==> config.mk <==
export PLATFORM = ihp-sg13g2
export DESIGN_NAME = tt7_sweep
export DESIGN_NICKNAME = d
export VERILOG_FILES = /design/src/rtl/tt7_pkg.sv /design/src/rtl/tt7_sweep.sv
export SDC_FILE = /design/constraint.sdc
export NUM_CORES = 1
export LEC_CHECK = 0
export ABC_AREA = 0
export ABC_CLOCK_PERIOD_IN_PS = 1200
export BUFFER_PORTS_ARGS = -buffer_cell sg13g2_buf_2
export CELL_PAD_IN_SITES_DETAIL_PLACEMENT = 0
export CELL_PAD_IN_SITES_GLOBAL_PLACEMENT = 2
export CORE_MARGIN = 20
export CORE_UTILIZATION = 35
export CTS_CLUSTER_SIZE = 7
export DETAILED_ROUTE_END_ITERATION = 8
export PLACE_DENSITY_LB_ADDON = 0.1
export SLEW_MARGIN = 5
export SYNTH_ARGS = -nofsm -noshare
export SYNTH_HDL_FRONTEND = slang
export SYNTH_SLANG_ARGS = --single-unit
==> constraint.sdc <==
create_clock -name clk -period 1.2 [get_ports clk]
set_input_delay 0.24 -clock clk [delete_from_list [all_inputs] [get_ports clk]]
set_output_delay 0.24 -clock clk [all_outputs]
set_load 0.02 [all_outputs]
==> src/rtl/tt7_pkg.sv <==
// tt7_pkg: shared types and sizes for the 7-input truth-table sweeper.
package tt7_pkg;

    // Sweeper control states.
    typedef enum logic [1:0] {
        IDLE  = 2'd0,
        SWEEP = 2'd1,
        OUT   = 2'd2
    } state_t;

    // Number of FUT inputs, number of minterms, and width of the ones-count.
    localparam int N_IN   = 7;
    localparam int N_MINT = 128;
    localparam int ONES_W = 8;

endpackage

==> src/rtl/tt7_sweep.sv <==
// tt7_sweep: walks all 128 minterms of a 7-input combinational function,
// holds each one for SETTLE+1 cycles, samples the function output on the
// last cycle and builds the 128-bit truth table plus its ones-count.
// The result is offered on a valid/ready handshake.
module tt7_sweep
    import tt7_pkg::*;
#(
    parameter int unsigned SETTLE = 1
) (
    input  logic              clk,
    input  logic              rst_n,
    input  logic              start,
    input  logic              abort,
    output logic [N_IN-1:0]   x_o,
    input  logic              f_i,
    output logic              busy,
    output logic              tt_valid,
    input  logic              tt_ready,
    output logic [N_MINT-1:0] tt_data,
    output logic [ONES_W-1:0] tt_ones
);

    // Reload value of the per-minterm hold counter; SETTLE is limited to 0..15.
    localparam logic [3:0] SETTLE_CNT = 4'(SETTLE);

    state_t            state;
    state_t            state_next;
    logic [N_IN-1:0]   idx;
    logic [3:0]        wait_cnt;
    logic              sample_now;

    // A sample happens on the last hold cycle of the current minterm.
    assign sample_now = (state == SWEEP) && (wait_cnt == 4'd0);

    // State register.
    always_ff @(posedge clk or negedge rst_n) begin
        if (!rst_n) begin
            state <= IDLE;
        end else begin
            state <= state_next;
        end
    end

    // Next-state logic; abort overrides every other transition.
    always_comb begin
        state_next = state;
        if (abort) begin
            state_next = IDLE;
        end else begin
            case (state)
                IDLE: begin
                    if (start) begin
                        state_next = SWEEP;
                    end
                end
                SWEEP: begin
                    if (sample_now && (idx == 7'd127)) begin
                        state_next = OUT;
                    end
                end
                OUT: begin
                    if (tt_ready) begin
                        state_next = IDLE;
                    end
                end
                default: state_next = IDLE;
            endcase
        end
    end

    // Minterm index, hold counter and result accumulation; the index wraps
    // back to 0 after the final sample so x_o is already 0 in OUT.
    always_ff @(posedge clk or negedge rst_n) begin
        if (!rst_n) begin
            idx      <= '0;
            wait_cnt <= '0;
            tt_data  <= '0;
            tt_ones  <= '0;
        end else if (abort) begin
            idx      <= '0;
            wait_cnt <= '0;
            tt_data  <= '0;
            tt_ones  <= '0;
        end else begin
            case (state)
                IDLE: begin
                    if (start) begin
                        idx      <= '0;
                        wait_cnt <= SETTLE_CNT;
                        tt_data  <= '0;
                        tt_ones  <= '0;
                    end
                end
                SWEEP: begin
                    if (wait_cnt != 4'd0) begin
                        wait_cnt <= wait_cnt - 4'd1;
                    end else begin
                        tt_data[idx] <= f_i;
                        tt_ones      <= tt_ones + {{(ONES_W-1){1'b0}}, f_i};
                        idx          <= idx + 7'd1;
                        wait_cnt     <= SETTLE_CNT;
                    end
                end
                default: begin
                end
            endcase
        end
    end

    // Outputs decoded purely from registered state.
    always_comb begin
        x_o      = idx;
        busy     = (state != IDLE);
        tt_valid = (state == OUT);
    end

endmodule

==> results.json, run 1 <==
{
  "vias": 9244,
  "p_total_mw": 13.7,
  "coreArea_um2": 47500,
  "finalHoldViolCount": 0,
  "die_w_um": 261,
  "drtAntennaViolNets": 0,
  "max_freq_mhz": 826,
  "min_path_type": "in2reg",
  "violations": "fanout limit, setup timing",
  "fin_ws_ns": -0.0110,
  "routed_wl_mm": 49.7,
  "synth_cells": 1041,
  "die_area_um2": 67900,
  "drc_errors": 0,
  "critPathRequiredTime_ns": 1.44,
  "first_iter_violations": 478,
  "worst_pin_slew_ns": 0.272,
  "setup_viol": 3,
  "clock_sinks": 149,
  "r2r_cells": 7,
  "seq_area_frac_synth": 0.428,
  "worst_setup_path_end_kind": "register",
  "cp.arrival_ns": 1.45,
  "netlist-cell-type-count": 34,
  "grt-ovfl-total": 0,
  "clock-root-buffer": "buf_8",
  "row_count": 57,
  "hold_depth": 2,
  "drv_cap": 0,
  "critPathLaunchType": "register",
  "cts-hold-fix-buffers": 0,
  "antenna_found_initial": 0,
  "port_buffers": 150,
  "viasPerCell": 6.41,
  "diodes": 0,
  "crit_type": "reg2reg",
  "path_cells": "nand2b_2 > nor3_2 > buf_8 > buf_16 > buf_1 > a221oi_1 > o21ai_1",
  "stdcell_count": 1441,
  "dp_cells": 1368,
  "min_period_ns": 1.21,
  "ys_dominant_reg_cell": "dfrbpq_1",
  "r2r_end": "tt_data[57]",
  "track_usage": 0.0946,
  "grt_pass1_vias": 9730,
  "htree_levels": 5,
  "outcome": "finished with violations",
  "clock_latency_ns": 0.38,
  "drv_fanout": 1,
  "gp_congestion": 0.509,
  "fp.dieH_um": 261,
  "finalCritPeriodShare": 1.01,
  "synth_nets": 1047,
  "ys_seq_elements": 149,
  "drt-wirelength-per-cell_um": 34.5,
  "syn-cell-area_um2": 17000,
  "fillers": 2892,
  "floorplan.io_pins": 151,
  "dpl.hpwl_mm": 38.5,
  "tritoncts": "built",
  "max-vdd-ir-drop_v": 0.0201,
  "slew_headroom": 0.891,
  "path_clk_slew_ns": 0.03,
  "ys_warn_count": 1,
  "report.final.slew_viol_count": 0,
  "slowest_delay_ns": 0.26,
  "p_leak_nw": 1710,
  "crit-reg2reg-launch": "state[1]",
  "first_pass_iters": 5,
  "grt_setup_unrepaired": "yes",
  "synth.avg_cell_area_um2": 16.4,
  "pwr_density_cell_nw_per_um2": 606,
  "grt_max_degree": 17,
  "fin_skew_ns": 0.00971,
  "synthTopCellsByArea": "dfrbpq_1, o21ai_1, nor4_2",
  "worst_hold_path.endpoint": "state[0]",
  "yosysTopAreaCell": "dfrbpq_1",
  "clock_path_buffers": 3,
  "nWellTaps": 0,
  "area_growth_pct": 32.8,
  "yosysTopAreaCellShare": 0.428,
  "r2r_setup_slack_ns": -0.01,
  "nNetsFinal": 1438,
  "cts_buffers": 49,
  "hold_path_startpoint": "abort",
  "drive_above_1_share": 0.356,
  "crit_slowest_cell": "nor3_2",
  "cp_max_fo": 8,
  "grt_first_pass_wirelength_mm": 73.2,
  "start_util": 0.359
}
==> worst max-delay path by stage <==
| stage | end | slack (ns) | cells after the start | from |
|---|---|---|---|---|
| detailed placement | tt_data[123] | -0.07 | 6 | abort |
| finish | tt_data[57] | -0.01 | 7 | state[1] |
| CTS | tt_data[123] | 0.005 | 6 | state[1] |
| global placement | tt_data[101] | -0.08 | 6 | x_o[0] |
| global route | tt_data[3] | -0.07 | 7 | state[1] |
| floorplan | tt_ones[7] | 0.04 | 5 | tt_ones[1] |
==> sequential cells by signal (all words and copies together) (netlist names) <==
| signal | cells |
|---|---|
| state | 2 |
| tt_data | 128 |
| tt_ones | 8 |
| wait_cnt | 4 |
| x_o | 7 |
==> power breakdown <==
| part | internal, mW | switching (mW) |
|---|---|---|
| registers | 6.76 | 0.0130 |
| clock network | 3.98 | 1.88 |
| logic | 0.452 | 0.623 |
==> final cells by class <==
type	count	area, um2	share of cell area
clock buffer	49	1500	0.0665
clock inverter	11	59.9	0.00265
inverter	77	421	0.0186
multi-input combinational	668	7560	0.334
sequential	149	7310	0.323
timing repair buffer	487	5760	0.255
==> synth_stat cells (16+ instances only) <==
library cell and instances:
nand4_1 35, buf_2 55, nand2_1 21, and2_1 16
nand3_1 151, inv_1 76, buf_1 49, a21oi_1 18
o21ai_1 206, dfrbpq_1 149, buf_8 18, buf_4 20
a221oi_1 60, nor2_1 20, nor4_2 74
==> stage by stage <==
stage	TNS, ns	utilization	hold WS [ns]	setup slack (ns)	instance area (um2)
after global placement	-1.27	0.430	0.286	-0.0835	20400
final	-0.0129	0.477	0.0830	-0.0110	22600
after detailed placement	-2.05	0.430	0.288	-0.0730	20400
after global routing	-3.15	0.477	0.0730	-0.0744	22600
after floorplan	0	-	0.275	0.0401	17000
after CTS	0	0.465	0.0664	0.00530	22100
==> critical path: cells and delay by family (launching register included) <==
kind | cells | cell delay (ns)
buf+inv | 3 | 0.35
flops | 1 | 0.17
compound gates | 2 | 0.17
simple gates | 2 | 0.39
==> layout by cell type (no fill, tap or decap), drive strengths merged <==
cell type    n
buf        536
a21o         5
and4         1
nor2b        6
o21ai      206
nand3b       4
a22oi        1
nor4        77
dfrbpq     149
inv         88
and2        16
nand2       24
or3          8
or4          3
nand4       35
a221oi      60
nor3         9
a21oi       18
nand2b       9
nor2        22
and3         1
or2          4
nand3      151
mux2         8
==> per-layer routing <==
layer   routed length (um)  global-route usage  vias up
Metal1                   -                   -     4723
Metal2               25200               0.219     4383
Metal3               23800               0.164      138
Metal4                 769            0.000190        0
Metal5                   0                   0        -
==> kinds of logic after synthesis <==
| family | after synthesis | share of synthesized area |
|---|---|---|
| AOI/OAI and AO/OA | 290 | 0.175 |
| buffers and inverters | 224 | 0.130 |
| DFF | 149 | 0.428 |
| muxes | 8 | 0.00852 |
| and+or+nand+nor | 370 | 0.258 |
==> what timing repair did <==
action,4_1_cts,5_1_grt
resized for setup,13,76
endpoints found under the setup margin,38,124
hold endpoints to repair,0,0
pin swaps,1,39
setup buffers,2,14
cloned,0,0
Note: power is estimated with default switching activity, not from simulation.
==> inputs of run 2 (changes only) <==
--- a/config.mk
+++ b/config.mk
@@ -6,7 +6,7 @@
 export NUM_CORES = 1
 export LEC_CHECK = 0
 export ABC_AREA = 0
-export ABC_CLOCK_PERIOD_IN_PS = 1200
+export ABC_CLOCK_PERIOD_IN_PS = 1000
 export BUFFER_PORTS_ARGS = -buffer_cell sg13g2_buf_2
 export CELL_PAD_IN_SITES_DETAIL_PLACEMENT = 0
 export CELL_PAD_IN_SITES_GLOBAL_PLACEMENT = 2
==> constraint.sdc (replaced) <==
create_clock -name clk -period 1 [get_ports clk]
set_input_delay 0.2 -clock clk [delete_from_list [all_inputs] [get_ports clk]]
set_output_delay 0.2 -clock clk [all_outputs]
set_load 0.02 [all_outputs]
==> run 2 against run 1 <==
Effect of this change:
- the run still ends with fanout limit, setup timing unresolved
- routed wire length up 3.7%
- die area unchanged
- critical path depth up 1
- count of clock-buffer cells in the layout up 1
- via count up 4.4%
- largest power group unchanged
- flip-flop and latch count unchanged
==> results.json, run 2 (same netlist as run 1, synthesis figures left out) <==
{
  "top_register": "tt_data",
  "clock_latency_ns": 0.38,
  "htree_levels": 5,
  "cts_buffers": 49,
  "die_area_um2": 67900,
  "outcome": "finished with violations",
  "gp_congestion": 0.510,
  "worst_pin_slew_ns": 0.246,
  "coreArea_um2": 47500,
  "drtAntennaViolNets": 0,
  "port_buffers": 150,
  "cp.arrival_ns": 1.46,
  "clock_path_buffers": 3,
  "min_period_ns": 1.23,
  "tritoncts": "built",
  "antenna_found_initial": 0,
  "finalInstanceArea_um2": 25900,
  "vias": 9648,
  "grt_pass1_vias": 10025,
  "p_leak_nw": 1610,
  "clock-root-buffer": "buf_8",
  "die_w_um": 261,
  "final_common_cell": "buf_2",
  "diodes": 0,
  "grt_first_pass_wirelength_mm": 75.7,
  "fillers": 2617,
  "track_usage": 0.0978,
  "fp.dieH_um": 261,
  "critPathRequiredTime_ns": 1.23,
  "violations": "fanout limit, setup timing",
  "nWellTaps": 0,
  "crit_type": "reg2reg",
  "layout_common_cells": "buf_2, o21ai_1, buf_8, nand3_1, dfrbpq_1",
  "clock_sinks": 149,
  "floorplan.io_pins": 151,
  "place_area_um2": 21400,
  "fin_ws_ns": -0.231,
  "critPathLaunchType": "register",
  "grt-ovfl-total": 0,
  "min_path_type": "in2reg",
  "grt_setup_unrepaired": "yes",
  "drt-wirelength-per-cell_um": 33.7,
  "drc_errors": 0,
  "fin_skew_ns": 0.00701,
  "first_iter_violations": 551,
  "grt_max_degree": 17,
  "setup_viol": 153,
  "max-vdd-ir-drop_v": 0.0193,
  "worst_setup_path_end_kind": "register",
  "finalCritPeriodShare": 1.23,
  "drv_cap": 0,
  "hold_slack_ns": 0.0349,
  "drv_fanout": 1,
  "report.final.slew_viol_count": 0,
  "dp_cells": 1406,
  "nNetsFinal": 1526,
  "setup_tns_ns": -20.61,
  "stdcell_count": 1530,
  "drive_above_1_share": 0.425,
  "first_pass_iters": 4,
  "utilization": 0.546,
  "max_freq_mhz": 812,
  "row_count": 57,
  "viasPerCell": 6.31,
  "slew_headroom": 0.902,
  "path_clk_slew_ns": 0.03,
  "routed_wl_mm": 51.6,
  "finalHoldViolCount": 0,
  "cp_max_fo": 6,
  "dpl.hpwl_mm": 38.7,
  "area_growth_pct": 52.1,
  "p_total_mw": 16.9,
  "start_util": 0.359,
  "post-place-ws_ns": -0.412,
  "largest_reg_flops": 128,
  "pwr_density_cell_nw_per_um2": 654
}
-- run 2: layout make-up --
cell class,count,area [um2],area share
multi-input cells,668,7750,0.299
repair buffers,575,8850,0.341
clock buffers,50,1510,0.0583
flip-flops and latches,149,7320,0.283
inverters,77,425,0.0164
clock inverters,11,59.9,0.00231
-- run 2: final timing paths --
check	startpoint	to	slack (ns)	cells after the start
max in group asynchronous	rst_n	tt_data[13]	0.59	4
min	tt_ready	state[1]	0.03	4
min in group asynchronous	rst_n	tt_data[84]	0.11	2
min reg2reg	tt_data[14]	tt_data[14]	0.29	2
max reg2reg	state[1]	tt_data[66]	-0.23	8
max	state[1]	tt_data[66]	-0.23	8
-- run 2: report_power, final --
part           internal [mW]  switching [mW]
logic                  0.932           0.834
registers               8.11          0.0186
clock network           4.79            2.26
-- run 2: routing by layer --
metal	track usage	wire length, um	vias up
Metal5	0	0	-
Metal4	0	1250	0
Metal3	0.162	23700	198
Metal2	0.236	26700	4551
Metal1	-	-	4899
-- run 2: critical path, cell delays in order (launching register included) --
cell      delay [ns]
dfrbpq_1        0.17
nand2b_2        0.12
buf_2           0.09
nor3_2          0.14
buf_8           0.14
buf_4           0.13
buf_4           0.13
nor4_2          0.05
o21ai_1         0.11
-- run 2: timing repair --
action	4_1_cts	5_1_grt
pin swaps	80	89
hold buffers	0	0
resized for setup	179	96
hold endpoints to repair	0	0
setup endpoints to repair	160	160
setup buffers	47	39
